$ cat src/rtl/i2s_rx.sv
// ---------------------------------------------------------------------------
// i2s_rx - I2S serial receiver.
//
// Samples sdata_in on every rising sclk_in edge. lrck_in splits the stream
// into words (0 = left slot, 1 = right slot). Each completed word is presented
// MSB-aligned on its channel register, together with a one-cycle strobe.
//
// Ports
//   sclk_in          in   1            serial bit clock, all logic on posedge
//   rst              in   1            synchronous active-high reset
//   lrck_in          in   1            word select, 0 = left, 1 = right
//   sdata_in         in   1            serial data, MSB first, I2S delayed format
//   pldata_out       out  PDATA_WIDTH  last completed left word, MSB-aligned
//   prdata_out       out  PDATA_WIDTH  last completed right word, MSB-aligned
//   lvalid_out       out  1            strobe: pldata_out just updated
//   rvalid_out       out  1            strobe: prdata_out just updated
//   frame_valid_out  out  1            strobe with rvalid_out when the L/R pair
//                                      is complete
// ---------------------------------------------------------------------------
module i2s_rx #(
    parameter int PDATA_WIDTH = 32
) (
    input  logic                   sclk_in,
    input  logic                   rst,
    input  logic                   lrck_in,
    input  logic                   sdata_in,
    output logic [PDATA_WIDTH-1:0] pldata_out,
    output logic [PDATA_WIDTH-1:0] prdata_out,
    output logic                   lvalid_out,
    output logic                   rvalid_out,
    output logic                   frame_valid_out
);

    // The counter must be able to hold PDATA_WIDTH itself: that value marks
    // "assembly register full, drop any further bits of this word".
    localparam int             CNT_W   = $clog2(PDATA_WIDTH + 1);
    localparam logic [CNT_W-1:0] CNT_MAX = CNT_W'(PDATA_WIDTH);

    logic                   lrck_q,   lrck_d;
    logic                   synced_q, synced_d;
    logic                   lseen_q,  lseen_d;
    logic [CNT_W-1:0]       cnt_q,    cnt_d;
    logic [PDATA_WIDTH-1:0] asm_q,    asm_d;
    logic [PDATA_WIDTH-1:0] pldata_q, pldata_d;
    logic [PDATA_WIDTH-1:0] prdata_q, prdata_d;
    logic                   lvalid_q, lvalid_d;
    logic                   rvalid_q, rvalid_d;
    logic                   frame_q,  frame_d;

    logic                   boundary;
    logic [PDATA_WIDTH-1:0] word;

    always_comb begin
        boundary = (lrck_in != lrck_q);

        // Current assembly plus the bit sampled on this edge. Bit k of the
        // word lands at position PDATA_WIDTH-1-k; once the counter has
        // saturated no position matches and the bit is dropped.
        word = asm_q;
        for (int i = 0; i < PDATA_WIDTH; i++) begin
            if (cnt_q == CNT_W'(PDATA_WIDTH - 1 - i)) begin
                word[i] = sdata_in;
            end
        end

        lrck_d   = lrck_in;
        synced_d = synced_q;
        lseen_d  = lseen_q;
        cnt_d    = cnt_q;
        asm_d    = asm_q;
        pldata_d = pldata_q;
        prdata_d = prdata_q;
        lvalid_d = 1'b0;
        rvalid_d = 1'b0;
        frame_d  = 1'b0;

        if (boundary) begin
            // This edge carries the LSB of the word belonging to lrck_q.
            asm_d    = '0;
            cnt_d    = '0;
            synced_d = 1'b1;
            if (!synced_q) begin
                // First boundary after reset: the partial word is discarded.
                lseen_d = 1'b0;
            end else if (!lrck_q) begin
                pldata_d = word;
                lvalid_d = 1'b1;
                lseen_d  = 1'b1;
            end else begin
                prdata_d = word;
                rvalid_d = 1'b1;
                frame_d  = lseen_q;
                lseen_d  = 1'b0;
            end
        end else begin
            asm_d = word;
            if (cnt_q != CNT_MAX) begin
                cnt_d = cnt_q + 1'b1;
            end
        end
    end

    always_ff @(posedge sclk_in) begin
        if (rst) begin
            lrck_q   <= 1'b0;
            synced_q <= 1'b0;
            lseen_q  <= 1'b0;
            cnt_q    <= '0;
            asm_q    <= '0;
            pldata_q <= '0;
            prdata_q <= '0;
            lvalid_q <= 1'b0;
            rvalid_q <= 1'b0;
            frame_q  <= 1'b0;
        end else begin
            lrck_q   <= lrck_d;
            synced_q <= synced_d;
            lseen_q  <= lseen_d;
            cnt_q    <= cnt_d;
            asm_q    <= asm_d;
            pldata_q <= pldata_d;
            prdata_q <= prdata_d;
            lvalid_q <= lvalid_d;
            rvalid_q <= rvalid_d;
            frame_q  <= frame_d;
        end
    end

    assign pldata_out      = pldata_q;
    assign prdata_out      = prdata_q;
    assign lvalid_out      = lvalid_q;
    assign rvalid_out      = rvalid_q;
    assign frame_valid_out = frame_q;

endmodule

$ cat config.mk
export PLATFORM = ihp-sg13g2
export DESIGN_NAME = i2s_rx
export DESIGN_NICKNAME = d
export VERILOG_FILES = /design/src/rtl/i2s_rx.sv
export SDC_FILE = /design/constraint.sdc
export NUM_CORES = 1
export LEC_CHECK = 0
export BUFFER_PORTS_ARGS = -buffer_cell sg13g2_buf_1
export CAP_MARGIN = 25
export CORE_MARGIN = 20
export CORE_UTILIZATION = 61
export CTS_CLUSTER_DIAMETER = 200
export DETAILED_ROUTE_END_ITERATION = 7
export PLACE_DENSITY = 0.83
export SLEW_MARGIN = 20
export SYNTH_ARGS = -nofsm -noshare
export SYNTH_HDL_FRONTEND = slang
export SYNTH_SLANG_ARGS = --single-unit
$ cat constraint.sdc
create_clock -name sclk_in -period 1.8 [get_ports sclk_in]
set_input_delay 0.09 -clock sclk_in [delete_from_list [all_inputs] [get_ports sclk_in]]
set_output_delay 0.09 -clock sclk_in [all_outputs]
set_load 0.02 [all_outputs]
$ cat ihp-sg13g2_excerpts/config.mk
# From ihp-sg13g2/config.mk (excerpt)
# A value set with ?= is a default, which the design's own settings replace.
export DONT_USE_CELLS += \
sg13g2_lgcp_1 \
sg13g2_sighold \
sg13g2_slgcp_1 \
sg13g2_dfrbp_2
export MIN_ROUTING_LAYER    ?= Metal2
export MAX_ROUTING_LAYER    ?= Metal5
$ cat ihp-sg13g2_excerpts/tech.lef
# From ihp-sg13g2/lef/sg13g2_tech.lef (excerpt)
LAYER Metal2
  TYPE ROUTING ;
  DIRECTION VERTICAL ;
  PITCH 0.48 ;
  WIDTH 0.20 ;
END Metal2
LAYER Metal3
  TYPE ROUTING ;
  DIRECTION HORIZONTAL ;
  PITCH 0.42 ;
  WIDTH 0.20 ;
END Metal3
LAYER Metal4
  TYPE ROUTING ;
  DIRECTION VERTICAL ;
  PITCH 0.48 ;
  WIDTH 0.20 ;
END Metal4
LAYER Metal5
  TYPE ROUTING ;
  DIRECTION HORIZONTAL ;
  PITCH 0.42 ;
  WIDTH 0.20 ;
END Metal5
# From ihp-sg13g2/lef/sg13g2_stdcell.lef (excerpt)
SITE CoreSite
  CLASS CORE ;
  SIZE 0.48 BY 3.78 ;
END CoreSite
$ cat ihp-sg13g2_excerpts/setRC.tcl
# From ihp-sg13g2/setRC.tcl (excerpt)
# kohm/um and pF/um, for estimates until the routed wires are extracted.
set_layer_rc -layer Metal2 -resistance 2.53519E-03 -capacitance 1.69121E-04
set_layer_rc -layer Metal3 -resistance 1.54329E-03 -capacitance 1.82832E-04
set_layer_rc -layer Metal4 -resistance 6.31424E-04 -capacitance 1.66454E-04
set_layer_rc -layer Metal5 -resistance 6.84051E-04 -capacitance 8.57431E-05
set_wire_rc -signal -resistance 2.07259E-03 -capacitance 1.73072E-04
set_wire_rc -clock -resistance 2.48603E-03 -capacitance 1.44812E-04
$ cat ihp-sg13g2_excerpts/cells.lib
/* An excerpt, not the whole library; the values are those that the flow read. Cells: for some kinds
   of gate, the type with the most total area after synthesis (run 1). It also covers part of the
   worst setup path after layout (run 1). Some of that path's arcs have their delay table, with only
   the index points near the path's slews and loads. Everything else is left out. */
/* ihp-sg13g2/lib/sg13g2_stdcell_typ_1p20V_25C.lib */
library (sg13g2_stdcell_typ_1p20V_25C) {
  delay_model : table_lookup;
  capacitive_load_unit (1,pf);
  leakage_power_unit : "1pW";
  time_unit : "1ns";
  voltage_unit : "1V";
  nom_temperature : 25;
  nom_voltage : 1.2;
  operating_conditions (sg13g2_stdcell_typ_1p20V_25C) {
    process : 1;
    temperature : 25;
    voltage : 1.2;
  }
  lu_table_template (TIMING_DELAY_7x7ds1) {
    variable_1 : input_net_transition;
    variable_2 : total_output_net_capacitance;
  }
  cell (sg13g2_a21oi_1) {
    area : 9.072;
    cell_leakage_power : 114.477;
    pin (Y) {
      direction : "output";
      function : "!((A1*A2)+B1)";
      timing () {
        related_pin : "A1";
        timing_sense : negative_unate;
        timing_type : combinational;
        cell_fall (TIMING_DELAY_7x7ds1) {
          index_1 ("0.174, 0.3294");
          index_2 ("0.001, 0.0234, 0.039");
          values ( \
            "0.0868663, 0.213236, 0.281434", \
            "0.112125, 0.271752, 0.351187" \
          );
        }
      }
    }
    pin (A1) {
      direction : "input";
      capacitance : 0.00301392;
    }
    pin (A2) {
      direction : "input";
      capacitance : 0.00304949;
    }
    pin (B1) {
      direction : "input";
      capacitance : 0.00287829;
    }
  }
  cell (sg13g2_buf_1) {
    area : 7.2576;
    pin (X) {
      direction : "output";
      function : "A";
      timing () {
        related_pin : "A";
        timing_sense : positive_unate;
        timing_type : combinational;
        cell_rise (TIMING_DELAY_7x7ds1) {
          index_1 ("0.0186, 0.0966, 0.174");
          index_2 ("0.0234, 0.039");
          values ( \
            "0.115315, 0.158891", \
            "0.149228, 0.192875", \
            "0.170779, 0.214343" \
          );
        }
      }
    }
    pin (A) {
      direction : "input";
      capacitance : 0.00226339;
    }
  }
  cell (sg13g2_buf_8) {
    area : 23.5872;
    cell_leakage_power : 692.69;
    pin (X) {
      direction : "output";
      function : "A";
    }
    pin (A) {
      direction : "input";
      capacitance : 0.00856578;
    }
  }
  cell (sg13g2_dfrbpq_1) {
    area : 48.9888;
    cell_leakage_power : 510.516;
    pin (Q) {
      direction : "output";
      function : "IQ";
      timing () {
        related_pin : "CLK";
        timing_sense : non_unate;
        timing_type : rising_edge;
        cell_rise (TIMING_DELAY_7x7ds1) {
          index_1 ("0.0186, 0.0966, 0.174");
          index_2 ("0.001, 0.0234, 0.039");
          values ( \
            "0.156312, 0.221556, 0.264872", \
            "0.193883, 0.259702, 0.303134", \
            "0.219552, 0.28525, 0.328671" \
          );
        }
      }
    }
    pin (CLK) {
      direction : "input";
      capacitance : 0.00276968;
    }
    pin (D) {
      direction : "input";
      capacitance : 0.00141962;
    }
    pin (RESET_B) {
      direction : "input";
      capacitance : 0.00508666;
    }
    ff (IQ,IQN) {
      clear : "RESET_B'";
      clocked_on : "CLK";
      next_state : "D";
    }
  }
  cell (sg13g2_nand2_1) {
    area : 7.2576;
    cell_leakage_power : 81.2456;
    pin (Y) {
      direction : "output";
      function : "!(A*B)";
      timing () {
        related_pin : "A";
        timing_sense : negative_unate;
        timing_type : combinational;
        cell_fall (TIMING_DELAY_7x7ds1) {
          index_1 ("0.0966, 0.174");
          index_2 ("0.001, 0.0234");
          values ( \
            "0.0529312, 0.165599", \
            "0.0657727, 0.201198" \
          );
        }
      }
    }
    pin (A) {
      direction : "input";
      capacitance : 0.00288593;
    }
    pin (B) {
      direction : "input";
      capacitance : 0.00297812;
    }
  }
  cell (sg13g2_nor2b_2) {
    area : 12.7008;
    pin (Y) {
      direction : "output";
      function : "!(A+!B_N)";
      timing () {
        related_pin : "B_N";
        timing_sense : positive_unate;
        timing_type : combinational;
        cell_rise (TIMING_DELAY_7x7ds1) {
          index_1 ("0.0186, 0.0966, 0.174");
          index_2 ("0.001, 0.0468");
          values ( \
            "0.0785573, 0.213982", \
            "0.116584, 0.252127", \
            "0.14183, 0.278166" \
          );
        }
      }
    }
    pin (A) {
      direction : "input";
      capacitance : 0.00567165;
    }
    pin (B_N) {
      direction : "input";
      capacitance : 0.00268047;
    }
  }
  cell (sg13g2_o21ai_1) {
    area : 9.072;
    cell_leakage_power : 126.64;
    pin (Y) {
      direction : "output";
      function : "!((A1+A2)*B1)";
      timing () {
        related_pin : "A2";
        timing_sense : negative_unate;
        timing_type : combinational;
        cell_rise (TIMING_DELAY_7x7ds1) {
          index_1 ("0.0186, 0.0966, 0.174");
          index_2 ("0.001, 0.0234");
          values ( \
            "0.0584838, 0.216364", \
            "0.0878974, 0.251992", \
            "0.108542, 0.286795" \
          );
        }
      }
    }
    pin (A1) {
      direction : "input";
      capacitance : 0.00337155;
    }
    pin (A2) {
      direction : "input";
      capacitance : 0.0033406;
    }
    pin (B1) {
      direction : "input";
      capacitance : 0.00320963;
    }
  }
}
# Cells and area after synthesis (run 1), for the excerpt's cell types
[synth_cells_by_type] lib_cell="dfrbpq_1" count=108 area_um2=5290.8
[synth_cells_by_type] lib_cell="a21oi_1" count=110 area_um2=997.9
[synth_cells_by_type] lib_cell="o21ai_1" count=78 area_um2=707.6
[synth_cells_by_type] lib_cell="buf_8" count=11 area_um2=259.5
[synth_cells_by_type] lib_cell="nand2_1" count=31 area_um2=225.0
[synth_cells_by_type] lib_cell="buf_1" count=11 area_um2=79.8
[synth_cells_by_type] lib_cell="nor2b_2" count=5 area_um2=63.5
[synth_cells_by_type] lib_cell="types not in the excerpt (23)" count=119 area_um2=1171.4
[synth_cells_by_type] lib_cell="all cells" count=473 area_um2=8795.5

# Slew, load and delay along the final worst setup path (run 1)
# Loads are pin plus wire capacitance. Wire resistance can move a delay away from a plain table lookup.
[layout_launch] kind="register -> register" launch_clock_arrival_ns=0.3356
[layout_path_arcs] lib_cell="dfrbpq_1" arc="CLK to Q" edges="rise to rise" wire_delay_in_ns=0.0000 input_slew_ns=0.0378 fanout=6 load_cap_pF=0.0324 cell_delay_ns=0.2557
[layout_path_arcs] lib_cell="buf_1" arc="A to X" edges="rise to rise" wire_delay_in_ns=0.0004 input_slew_ns=0.1369 fanout=6 load_cap_pF=0.0316 cell_delay_ns=0.1834
[layout_path_arcs] lib_cell="nor2b_2" arc="B_N to Y" edges="rise to rise" wire_delay_in_ns=0.0001 input_slew_ns=0.1350 fanout=6 load_cap_pF=0.0342 cell_delay_ns=0.2276
[layout_path_arcs] lib_cell="nand2_1" arc="A to Y" edges="rise to fall" wire_delay_in_ns=0.0002 input_slew_ns=0.1664 fanout=3 load_cap_pF=0.0210 cell_delay_ns=0.1830
[layout_path_arcs] lib_cell="o21ai_1" arc="A2 to Y" edges="fall to rise" wire_delay_in_ns=0.0003 input_slew_ns=0.1720 fanout=3 load_cap_pF=0.0164 cell_delay_ns=0.2305
[layout_path_arcs] lib_cell="a21oi_1" arc="A1 to Y" edges="rise to fall" wire_delay_in_ns=0.0002 input_slew_ns=0.2039 fanout=1 load_cap_pF=0.0052 cell_delay_ns=0.1164
[layout_capture] t_arrival_ns=1.5334 t_required_ns=2.0058 setup_slack_ns=0.4724

==> Implementation_results.wiki, run 1 <==
{| class="wikitable"
! Metric !! Value
|-
| Outcome || finished, violations left
|-
| Number of global-route vias before repair || 4,071
|-
| CTS resizes || 0
|-
| Tapcell Cnt || 0
|-
| Fraction of layout instances using a drive strength above 1 || 5.85%
|-
| Number of max-fanout violations in the final report || 1
|-
| Synthesis warning total || 1
|-
| Worst Path Arrival || 1.53 ns
|-
| Number of antenna violations at the first check in global routing || 0
|-
| Pre-Repair DR Iteration Count || 4
|-
| Distinct cells, synth || 30
|-
| Fin crit period || 1.33 ns
|-
| Routed length per placed instance || 24.5 µm
|-
| Flop and latch count out of synthesis || 108
|-
| Synthesis-to-finish area growth || 18.2%
|-
| Max Clock Skew || 0.00509 ns
|-
| Clock transition at path regs || 0.04 ns
|-
| Ratio of final minimum period to clock period || 73.8%
|-
| Number of standard-cell rows in the floorplan || 31
|-
| Root buf cell || buf_4
|-
| Number of endpoints with negative hold slack in the final report || 0
|-
| Wire length of the first global-routing pass || 26,900 µm
|-
| Number of DRC violations after detailed-routing iteration 0 || 180
|-
| Critical path startpoint category || flip-flop
|-
| Share of the yosys chip area belonging to registers || 60.2%
|-
| Area of the mapped netlist || 8800 µm²
|-
| All-Layer GR Usage || 9.08%
|-
| Per-instance average area after synthesis || 18.6 µm²
|-
| CTS tree || done
|-
| Number of setup violations in the final report || 0
|-
| N_diodes || 0
|-
| CTS H-Tree Depth || 4
|-
| RSZ-0062 raised after global routing || false
|-
| Width of the die || 160 µm
|-
| Synthesized instance count || 473
|-
| Final wirelength || 16,800 µm
|-
| Most frequently used flop master after synthesis || dfrbpq_1
|-
| Port-buffer cells || 70
|-
| Worst Setup End Kind || flip-flop
|-
| Remaining Overflow, GRT || 0
|-
| Detailed-route via count || 3,993
|-
| Metal2 layer wirelength in the final routing || 8940 µm
|-
| Half-perimeter wire length after detailed placement || 13,100 µm
|-
| Largest fanout on the critical path || 6
|-
| Final routed DRC violation total || 0
|-
| Worst slew margin relative to its limit || 88.1%
|-
| Sinks on the clock net || 108
|-
| Least-Margin Pin Slew || 0.299 ns
|-
| Launching point of the worst reg2reg path || cnt_q[1]$_SDFFE_PP0P_
|-
| Largest net degree at the start of global routing || 17
|-
| Max IR drop VDD || 5660 µV
|-
| Via density || 5.84
|-
| Routability Congestion || 0.491
|-
| Number of nets with antenna violations after detailed routing || 0
|-
| Crit Path Category || reg2reg
|-
| Clock latency on the worst-skew pair || 0.34 ns
|-
| Die extent in y || 160 µm
|-
| Metal4 Wirelength || 784 µm
|-
| Full die area || 25,600 µm²
|-
| Clock Tree Buf Depth || 2
|-
| I/O pin cnt || 71
|-
| Total count of max-transition violations in the final report || 0
|-
| Failing checks || fanout limit
|-
| Class of the most critical hold timing path || in2reg
|-
| Start point of the critical path || cnt_q[1]$_SDFFE_PP0P_
|-
| Metal3 Wirelength || 7000 µm
|-
| Power Total || 4.83 mW
|-
| Min-delay src || sdata_in
|-
| Effective utilization at floorplan || 62.8%
|-
| Core outline area || 14,000 µm²
|-
| Total leakage power || 278 nW
|-
| Number of maximum-capacitance violations || 0
|-
| Cts bufs inserted || 17
|-
| Critical path required time || 2.01 ns
|-
| Total negative slack || 0 ns
|-
| Power density cells || 464 nW/µm²
|-
| Highest achievable clock rate || 753 MHz
|-
| Net count reported at finish || 686
|}
==> what timing repair did <==
| action | CTS | global route |
|---|---|---|
| setup buffers | 0 | 0 |
| endpoints found under the hold margin | 4 | 0 |
| hold buffers | 3 | 0 |
==> per-stage QoR <==
step                      hold slack (ns)  utilization (%)  area (µm²)  instances  setup slack (ns)
after floorplan                     0.143                -        9570        580             0.867
final                               0.180             74.2       10400        684             0.472
after global placement              0.263             70.9        9930        660             0.579
after detailed placement            0.265             70.9        9930        660             0.531
after global routing                0.163             74.2       10400        684             0.398
after CTS                           0.161             74.2       10400        684             0.508
==> path summary, 6_finish.rpt <==
kind | slack [ns] | endpoint | cells after the start
setup / recovery | 0.47 | pldata_out[25]$_SDFFE_PP0P_ | 5
hold / removal | 0.18 | asm_q[1]$_SDFF_PP0_ | 4
setup reg to reg | 0.47 | pldata_out[25]$_SDFFE_PP0P_ | 5
hold reg to reg | 0.29 | frame_valid_out$_SDFF_PP0_ | 1
==> logic make-up after synthesis <==
logic type,share of synthesized area [%]
AND/OR/NAND/NOR,11.2
XOR/XNOR,0.495
AO/OA/AOI/OAI,21.8
other,0.0825
flip-flops,60.2
buffers and inverters,6.31
==> cell type report <==
class / count / area [µm²]
clock buffer: 17 / 392
clock inverter: 4 / 21.8
fill: 610 / 3610
inverter: 3 / 16.3
multi-input combinational: 320 / 2940
sequential: 108 / 5290
tie: 108 / 784
timing repair buffer: 124 / 949
==> power breakdown <==
group | switching, mW | internal [mW]
combinational | 0.176 | 0.0690
sequential | 0.0256 | 3.33
clock | 0.550 | 0.678
==> synthesized netlist by cell type (2+ instances only) <==
cell type | number | area [µm²]
nor4_2 | 2 | 43.5
nand2_1 | 31 | 225
and2_1 | 9 | 81.6
buf_2 | 14 | 127
a22oi_1 | 18 | 195
a21oi_1 | 110 | 998
buf_1 | 11 | 79.8
nor2_2 | 7 | 76.2
o21ai_1 | 78 | 708
nor2_1 | 26 | 189
inv_1 | 3 | 16.3
nor2b_2 | 5 | 63.5
xnor2_1 | 2 | 29.0
dfrbpq_1 | 108 | 5290
nand3_1 | 12 | 109
buf_4 | 5 | 72.6
nor2b_1 | 4 | 36.3
buf_8 | 11 | 259
nand2b_2 | 2 | 29.0
nand2b_1 | 5 | 45.4
==> routing by layer <==
layer,share of wire [%],track usage [%]
Metal4,4.7,0.282
Metal2,53,24.0
Metal5,0.29,0
Metal3,42,13.4
==> registers in the layout (all words and copies together) (netlist names) <==
| name | flops |
|---|---|
| lrck_q | 1 |
| synced_q | 1 |
| rvalid_out | 1 |
| asm_q | 32 |
| prdata_out | 32 |
| lvalid_out | 1 |
| pldata_out | 32 |
| frame_valid_out | 1 |
| lseen_q | 1 |
| cnt_q | 6 |
==> placed cells by master (no fill, tap or decap), drive strengths merged <==
cell	Yosys	final
a21o	1	1
a21oi	110	110
a22oi	18	18
and2	9	9
and3	1	1
and4	1	1
buf	41	138
dfrbpq	108	108
dlygate4sd3	0	3
inv	3	7
nand2	32	32
nand2b	7	7
nand3	12	12
nor2	33	33
nor2b	9	9
nor3	1	1
nor4	2	2
o21ai	78	78
or2	2	2
or3	1	1
tiehi	1	108
xnor2	2	2
xor2	1	1
==> critical path: stages (launching register included) <==
cell      delay (ns)
dfrbpq_1        0.26
buf_1           0.18
nor2b_2         0.23
nand2_1         0.18
o21ai_1         0.23
a21oi_1         0.12
Note: power is estimated with default switching activity, not from simulation.
==> inputs of run 2 (changes only) <==
--- a/config.mk
+++ b/config.mk
@@ -5,13 +5,14 @@
 export SDC_FILE = /design/constraint.sdc
 export NUM_CORES = 1
 export LEC_CHECK = 0
+export ABC_AREA = 1
 export BUFFER_PORTS_ARGS = -buffer_cell sg13g2_buf_1
 export CAP_MARGIN = 25
 export CORE_MARGIN = 20
-export CORE_UTILIZATION = 61
+export CORE_UTILIZATION = 51
 export CTS_CLUSTER_DIAMETER = 200
 export DETAILED_ROUTE_END_ITERATION = 7
-export PLACE_DENSITY = 0.83
+export PLACE_DENSITY = 0.73
 export SLEW_MARGIN = 20
 export SYNTH_ARGS = -nofsm -noshare
 export SYNTH_HDL_FRONTEND = slang
==> constraint.sdc (replaced) <==
create_clock -name sclk_in -period 1.2 [get_ports sclk_in]
set_input_delay 0.06 -clock sclk_in [delete_from_list [all_inputs] [get_ports sclk_in]]
set_output_delay 0.06 -clock sclk_in [all_outputs]
set_load 0.02 [all_outputs]
==> run 2 against run 1 <==
Register-to-register slack lost 0.38 ns. Final cell count grew 8.0%. Power grew 51%. Critical path type unchanged. Hold slack lost 0.090 ns. Sequential cell count is the same. Clock skew grew 0.0030 ns. Synthesized area grew 1.2%. Fmax grew 19%. Design area grew 3.8%. Clock-buffer cell count is the same. Via count shrank 0.58%. Routed wire length shrank 3.8%. The flow still finishes with violations (fanout limit).
==> Implementation_results.wiki, run 2 <==
{| class="wikitable"
! Metric !! Value
|-
| Outcome || finished, violations left (unchanged)
|-
| Failing checks || fanout limit (unchanged)
|-
| Crit Path Category || reg2reg (unchanged)
|-
| Least-Margin Pin Slew || 0.319 ns (was 0.299 ns)
|-
| Clock transition at path regs || 0.04 ns (about the same)
|-
| Most common library cell in the layout ignoring fill and taps || buf_1 (unchanged)
|-
| Largest fanout on the critical path || 6 (unchanged)
|-
| RSZ-0062 raised after global routing || false (unchanged)
|-
| Die extent in y || 172 µm (was 160 µm)
|-
| Most repeated cell in the gate-level netlist after synthesis || dfrbpq_1 (was a21oi_1)
|-
| Routability Congestion || 0.496 (was 0.491)
|-
| Max Clock Skew || 0.00814 ns (was 0.00509 ns)
|-
| Metal3 Wirelength || 6970 µm (was 7000 µm)
|-
| Cells taking the most area after synthesis || dfrbpq_1 (59%), o21ai_1 (6.6%), a21oi_1 (6.5%) (was dfrbpq_1 (60%), a21oi_1 (11%), o21ai_1 (8.0%))
|-
| Critical path startpoint category || flip-flop (unchanged)
|-
| CTS H-Tree Depth || 4 (unchanged)
|-
| Wire length of the first global-routing pass || 25,500 µm (was 26,900 µm)
|-
| Number of standard-cell rows in the floorplan || 34 (was 31)
|-
| Synthesis-to-finish area growth || 21.3% (was 18.2%)
|-
| Total leakage power || 425 nW (was 278 nW)
|-
| Number of filler cells placed in the layout || 881 (was 610)
|-
| Total count of max-transition violations in the final report || 0 (unchanged)
|-
| Clock latency on the worst-skew pair || 0.34 ns (about the same)
|-
| Net count reported at finish || 741 (was 686)
|-
| Detailed-route via count || 3,970 (was 3,993)
|-
| Max IR drop VDD || 7270 µV (was 5660 µV)
|-
| Total area of multi-input combinational cells || 3080 µm² (was 2940 µm²)
|-
| Worst slew margin relative to its limit || 87.3% (was 88.1%)
|-
| Post-synth top cells || dfrbpq_1 (108), o21ai_1 (65), a21oi_1 (64) (was a21oi_1 (110), dfrbpq_1 (108), o21ai_1 (78))
|-
| Fin crit period || 1.11 ns (was 1.33 ns)
|-
| I/O pin cnt || 71 (unchanged)
|-
| Number of maximum-capacitance violations || 0 (unchanged)
|-
| Synthesized instance count || 503 (was 473)
|-
| Area of the mapped netlist || 8900 µm² (was 8800 µm²)
|-
| Number of antenna violations at the first check in global routing || 0 (unchanged)
|-
| Half-perimeter wire length after detailed placement || 12,700 µm (was 13,100 µm)
|-
| Most frequently used flop master after synthesis || dfrbpq_1 (unchanged)
|-
| Total negative slack || 0 ns (unchanged)
|-
| Metal4 Wirelength || 604 µm (was 784 µm)
|-
| Number of endpoints with negative hold slack in the final report || 0 (unchanged)
|-
| Final routed DRC violation total || 0 (unchanged)
|-
| Routed length per placed instance || 21.8 µm (was 24.5 µm)
|-
| Root buf cell || buf_4 (unchanged)
|-
| Top library cells by usage in the layout, fill and taps aside || buf_1 (128), dfrbpq_1 (108), tiehi (108), o21ai_1 (65), a21oi_1 (64) (was buf_1 (117), a21oi_1 (110), dfrbpq_1 (108), tiehi (108), o21ai_1 (78))
|-
| Number of setup violations in the final report || 0 (unchanged)
|-
| Tapcell Cnt || 0 (unchanged)
|-
| Critical path required time || 1.41 ns (was 2.01 ns)
|-
| CTS tree || done (unchanged)
|-
| Worst Setup End Kind || flip-flop (unchanged)
|-
| Number of max-fanout violations in the final report || 1 (unchanged)
|-
| Number of setup buffers added after CTS || 0 (unchanged)
|-
| Flop and latch count out of synthesis || 108 (unchanged)
|-
| Core outline area || 16,900 µm² (was 14,000 µm²)
|-
| Class of the most critical hold timing path || in2reg (unchanged)
|-
| Ratio of final minimum period to clock period || 92.6% (was 73.8%)
|-
| All-Layer GR Usage || 7.55% (was 9.08%)
|-
| Number of DRC violations after detailed-routing iteration 0 || 175 (was 180)
|-
| Effective utilization at floorplan || 52.7% (was 62.8%)
|-
| Cell type with the largest total area after synthesis || dfrbpq_1 (unchanged)
|-
| Per-instance average area after synthesis || 17.7 µm² (was 18.6 µm²)
|-
| Width of the die || 172 µm (was 160 µm)
|-
| Highest achievable clock rate || 900 MHz (was 753 MHz)
|-
| Full die area || 29,600 µm² (was 25,600 µm²)
|-
| Number of global-route vias before repair || 4,130 (was 4,071)
|-
| Remaining Overflow, GRT || 0 (unchanged)
|-
| Cts bufs inserted || 17 (unchanged)
|-
| N_diodes || 0 (unchanged)
|-
| Final wirelength || 16,100 µm (was 16,800 µm)
|-
| Metal2 layer wirelength in the final routing || 8500 µm (was 8940 µm)
|-
| Pre-Repair DR Iteration Count || 4 (unchanged)
|-
| Largest net degree at the start of global routing || 17 (unchanged)
|-
| Clock Tree Buf Depth || 2 (unchanged)
|-
| Synthesis warning total || 1 (unchanged)
|-
| Distinct cells, synth || 24 (was 30)
|-
| FF+latch area || 5290 µm² (unchanged)
|-
| Share of the yosys chip area belonging to registers || 59.4% (was 60.2%)
|-
| Yosys top cell area share || 59.4% (was 60.2%)
|-
| Power Total || 7.30 mW (was 4.83 mW)
|-
| Fraction of layout instances using a drive strength above 1 || 10.1% (was 5.85%)
|-
| Number of nets with antenna violations after detailed routing || 0 (unchanged)
|-
| Via density || 5.37 (was 5.84)
|-
| Power density cells || 677 nW/µm² (was 464 nW/µm²)
|-
| Port-buffer cells || 70 (unchanged)
|-
| Sinks on the clock net || 108 (unchanged)
|-
| Worst Path Arrival || 1.32 ns (was 1.53 ns)
|}
## run 2: worst max-delay path, stage by stage (launching register included)
cell and delay (ns):
dfrbpq_1 0.26, inv_2 0.07, nor2_1 0.26, nand3_1 0.18, nand2b_1 0.08, nand2_2 0.07
a21oi_1 0.07
## run 2: power breakdown
group	total [mW]	internal [mW]	switching (mW)
clock	1.86	1.02	0.847
combinational	0.396	0.115	0.280
sequential	5.04	5.01	0.0382
## run 2: path summary, 6_finish.rpt
path,end,start,depth (start not counted),slack (ns)
worst min register to register,frame_valid_out$_SDFF_PP0_,lseen_q$_SDFFE_PP0P_,1,0.28
worst max register to register,pldata_out[7]$_SDFFE_PP0P_,cnt_q[3]$_SDFFE_PP0P_,6,0.09
worst min-delay path,asm_q[30]$_SDFF_PP0_,sdata_in,5,0.09
worst max-delay path,pldata_out[7]$_SDFFE_PP0P_,cnt_q[3]$_SDFFE_PP0P_,6,0.09
## run 2: per-layer routing
layer / vias to the layer above / GRT usage (%) / share of wire (%)
Metal2: 1741 / 19.0 / 53
Metal5: - / 0 / 0.33
Metal3: 78 / 11.8 / 43
Metal1: 2145 / - / -
Metal4: 6 / 0.327 / 3.7
## run 2: area by class of cell
cell class / instances / area share (%)
flip-flops and latches: 108 / 49.0
repair buffers: 142 / 10.3
multi-input cells: 342 / 28.6
clock inverters: 4 / 0.202
inverters: 18 / 1.04
clock buffers: 17 / 3.63
tie cells: 108 / 7.26
## run 2: kinds of logic (layout without fill, tap and decap cells)
logic type	after synthesis	after routing	share of synthesized area, %
and+or+nand+nor	204	204	20.0
AOI/OAI and AO/OA	135	135	14.1
DFF	108	108	59.4
buffers and inverters	52	181	5.89
xor gates and xnor gates	3	3	0.489
other	1	108	0.0815
## run 2: per-stage QoR
stage	instances	setup slack [ns]	area, µm²	util, %	hold slack, ns
after global routing	739	0.00958	10800	63.9	0.0975
after detailed placement	716	0.0947	10300	61.2	0.253
after floorplan	610	0.333	9680	-	0.113
after CTS	739	0.0890	10800	63.8	0.0815
after global placement	716	0.175	10300	61.2	0.244
final	739	0.0884	10800	63.9	0.0898
## run 2: repair_timing
action | CTS | global route
hold endpoints to repair | 4 | 0
endpoints found under the setup margin | 0 | 2
hold buffers | 2 | 0
resized for setup | 0 | 1
==> inputs of run 3 (changes only) <==
--- a/config.mk
+++ b/config.mk
@@ -12,7 +12,7 @@
 export CORE_UTILIZATION = 51
 export CTS_CLUSTER_DIAMETER = 200
 export DETAILED_ROUTE_END_ITERATION = 7
-export PLACE_DENSITY = 0.73
+export PLACE_DENSITY_LB_ADDON = 0.15
 export SLEW_MARGIN = 20
 export SYNTH_ARGS = -nofsm -noshare
 export SYNTH_HDL_FRONTEND = slang
==> run 3 against run 2 <==
The flow still finishes with violations (fanout limit). Die area unchanged. Routed wire length decreased by 2.9%. Global-route usage decreased by 0.19 points. Design area decreased by 0.77%. Sequential power about the same. Utilization decreased by 0.49 points. Fmax increased by 2.9%. Largest power group unchanged.
==> Implementation_results.wiki, run 3 (synthesis results as in run 2) <==
{| class="wikitable"
! Metric !! Value
|-
| Clock latency on the worst-skew pair || 0.33 ns (was 0.34 ns)
|-
| Synthesis-to-finish area growth || 20.3% (was 21.3%)
|-
| Wire length of the first global-routing pass || 24,900 µm (was 25,500 µm)
|-
| Total count of max-transition violations in the final report || 0 (unchanged)
|-
| I/O pin cnt || 71 (unchanged)
|-
| Worst slew margin relative to its limit || 88.3% (was 87.3%)
|-
| Critical path startpoint category || flip-flop (unchanged)
|-
| Setup slack of the critical path after layout || 0.119 ns (was 0.0884 ns)
|-
| Metal2 demand-to-capacity share in global routing || 17.8% (was 19.0%)
|-
| Launching point of the worst reg2reg path || cnt_q[1]$_SDFFE_PP0P_ (was cnt_q[3]$_SDFFE_PP0P_)
|-
| Worst Path Arrival || 1.29 ns (was 1.32 ns)
|-
| Standard cell with the maximum stage delay on the critical path || dfrbpq_1 (unchanged)
|-
| Number of antenna violations at the first check in global routing || 0 (unchanged)
|-
| Cell-by-cell trace of the critical path || inv_1 > nor2_1 > buf_1 > nand3_1 > nand2b_1 > nand2_2 > a21oi_1 (was inv_2 > nor2_1 > nand3_1 > nand2b_1 > nand2_2 > a21oi_1)
|-
| Cts bufs inserted || 17 (unchanged)
|-
| Detailed-route via count || 3,861 (was 3,970)
|-
| Number of standard-cell rows in the floorplan || 34 (unchanged)
|-
| Ratio of final minimum period to clock period || 90.0% (was 92.6%)
|-
| Failing checks || fanout limit (unchanged)
|-
| Number of global-route vias before repair || 4,034 (was 4,130)
|-
| Number of nets with antenna violations after detailed routing || 0 (unchanged)
|-
| Placed Area || 10,300 µm² (about the same)
|-
| Class of the most critical hold timing path || in2reg (unchanged)
|-
| Power density cells || 679 nW/µm² (was 677 nW/µm²)
|-
| Final routed DRC violation total || 0 (unchanged)
|-
| Worst hold margin || 0.169 ns (was 0.0898 ns)
|-
| Least-Margin Pin Slew || 0.292 ns (was 0.319 ns)
|-
| Effective utilization at floorplan || 52.7% (unchanged)
|-
| Final standard cell utilization of the core || 63.4% (was 63.9%)
|-
| Top library cells by usage in the layout, fill and taps aside || buf_1 (128), dfrbpq_1 (108), tiehi (108), o21ai_1 (65), a21oi_1 (64) (unchanged)
|-
| Core outline area || 16,900 µm² (unchanged)
|-
| Total leakage power || 428 nW (was 425 nW)
|-
| Clock Tree Buf Depth || 2 (unchanged)
|-
| Start point of the critical path || cnt_q[1]$_SDFFE_PP0P_ (was cnt_q[3]$_SDFFE_PP0P_)
|-
| Critical path required time || 1.41 ns (about the same)
|-
| Root buf cell || buf_4 (unchanged)
|-
| Final wirelength || 15,700 µm (was 16,100 µm)
|-
| Power Total || 7.28 mW (was 7.30 mW)
|-
| Outcome || finished, violations left (unchanged)
|-
| CTS tree || done (unchanged)
|-
| Clock transition at path regs || 0.04 ns (about the same)
|-
| # placed instances || 711 (was 716)
|-
| Fin crit period || 1.08 ns (was 1.11 ns)
|-
| CP max stage delay || 0.25 ns (was 0.26 ns)
|-
| Sinks on the clock net || 108 (unchanged)
|-
| Max Clock Skew || 0.00466 ns (was 0.00814 ns)
|-
| Pre-Repair DR Iteration Count || 4 (unchanged)
|-
| Fraction of layout instances using a drive strength above 1 || 9.40% (was 10.1%)
|-
| Port-buffer cells || 70 (unchanged)
|-
| FF+latch area || 5290 µm² (unchanged)
|-
| Total area of multi-input combinational cells || 3080 µm² (about the same)
|-
| Global-route layer with the greatest usage || Metal2 (unchanged)
|-
| Via density || 5.26 (was 5.37)
|-
| All-Layer GR Usage || 7.36% (was 7.55%)
|-
| Half-perimeter wire length after detailed placement || 12,600 µm (was 12,700 µm)
|-
| Number of setup violations in the final report || 0 (unchanged)
|-
| Routed length per placed instance || 21.3 µm (was 21.8 µm)
|-
| Routability Congestion || 0.508 (was 0.496)
|-
| Die extent in y || 172 µm (unchanged)
|-
| Min-delay src || sdata_in (unchanged)
|-
| Crit Path Category || reg2reg (unchanged)
|-
| Number of maximum-capacitance violations || 0 (unchanged)
|-
| Full die area || 29,600 µm² (unchanged)
|-
| Largest fanout on the critical path || 5 (was 6)
|-
| Highest achievable clock rate || 925 MHz (was 900 MHz)
|-
| Total negative slack || 0 ns (unchanged)
|-
| Worst Setup End Kind || flip-flop (unchanged)
|-
| Crit path max-delay family || simple AND/OR/NAND/NOR gates (unchanged)
|-
| Global Route Metal4 Usage || 0.187% (was 0.327%)
|-
| Number of setup buffers added after CTS || 0 (unchanged)
|-
| Number of buffer and inverter stages on the critical path || 2 (was 1)
|-
| Number of DRC violations after detailed-routing iteration 0 || 149 (was 175)
|-
| Metal3 Resource Use GR || 12.1% (was 11.8%)
|-
| Number of filler cells placed in the layout || 899 (was 881)
|-
| Most common library cell in the layout ignoring fill and taps || buf_1 (unchanged)
|-
| Number of max-fanout violations in the final report || 1 (unchanged)
|-
| Net count reported at finish || 736 (was 741)
|-
| Final Instance Area || 10,700 µm² (was 10,800 µm²)
|-
| CTS H-Tree Depth || 4 (unchanged)
|-
| Largest net degree at the start of global routing || 17 (unchanged)
|-
| Worst setup timing slack at the placement stage || 0.143 ns (was 0.0947 ns)
|-
| N_diodes || 0 (unchanged)
|-
| Count of non-filler cells in the finished layout || 734 (was 739)
|-
| Remaining Overflow, GRT || 0 (unchanged)
|-
| RSZ-0062 raised after global routing || false (unchanged)
|-
| Max IR drop VDD || 9600 µV (was 7270 µV)
|-
| Width of the die || 172 µm (unchanged)
|-
| Number of endpoints with negative hold slack in the final report || 0 (unchanged)
|-
| Tapcell Cnt || 0 (unchanged)
|}
-- run 3: changes by cell type in the layout (fill, tap and decap cells not counted), sizes merged --
cell / delta
buf: -5
-- run 3: cell type report --
cell class	count	area share [%]
clock inverters	4	0.203
repair buffers	137	9.62
clock buffers	17	3.66
flip-flops and latches	108	49.4
inverters	18	1.05
tie cells	108	7.32
multi-input cells	342	28.8
-- run 3: repair_timing --
item / 4_1_cts / 5_1_grt
resized for setup: 0 / 0
endpoints found under the hold margin: 4 / 0
hold buffers: 2 / 0
-- run 3: worst min-delay path: stages --
cell,delay (ns)
buf_1,0.05
inv_1,0.11
nand3_1,0.08
nand2_2,0.08
nor2_1,0.05
-- run 3: where the power goes --
| part | internal, mW | total (mW) | switching [mW] |
|---|---|---|---|
| clock network | 1.02 | 1.85 | 0.830 |
| registers | 5.01 | 5.05 | 0.0389 |
| logic | 0.110 | 0.386 | 0.276 |
-- run 3: layer usage --
| metal | routed length [µm] | vias to the layer above |
|---|---|---|
| Metal5 | 0 | - |
| Metal2 | 8260 | 1686 |
| Metal3 | 7100 | 46 |
| Metal4 | 312 | 0 |
| Metal1 | - | 2129 |
-- run 3: final timing paths --
path                                 endpoint  slack [ns]  cells past startpoint
hold reg to reg    frame_valid_out$_SDFF_PP0_        0.28                      1
hold / removal            asm_q[7]$_SDFF_PP0_        0.17                      5
setup / recovery  pldata_out[13]$_SDFFE_PP0P_        0.12                      7
setup reg to reg  pldata_out[13]$_SDFFE_PP0P_        0.12                      7
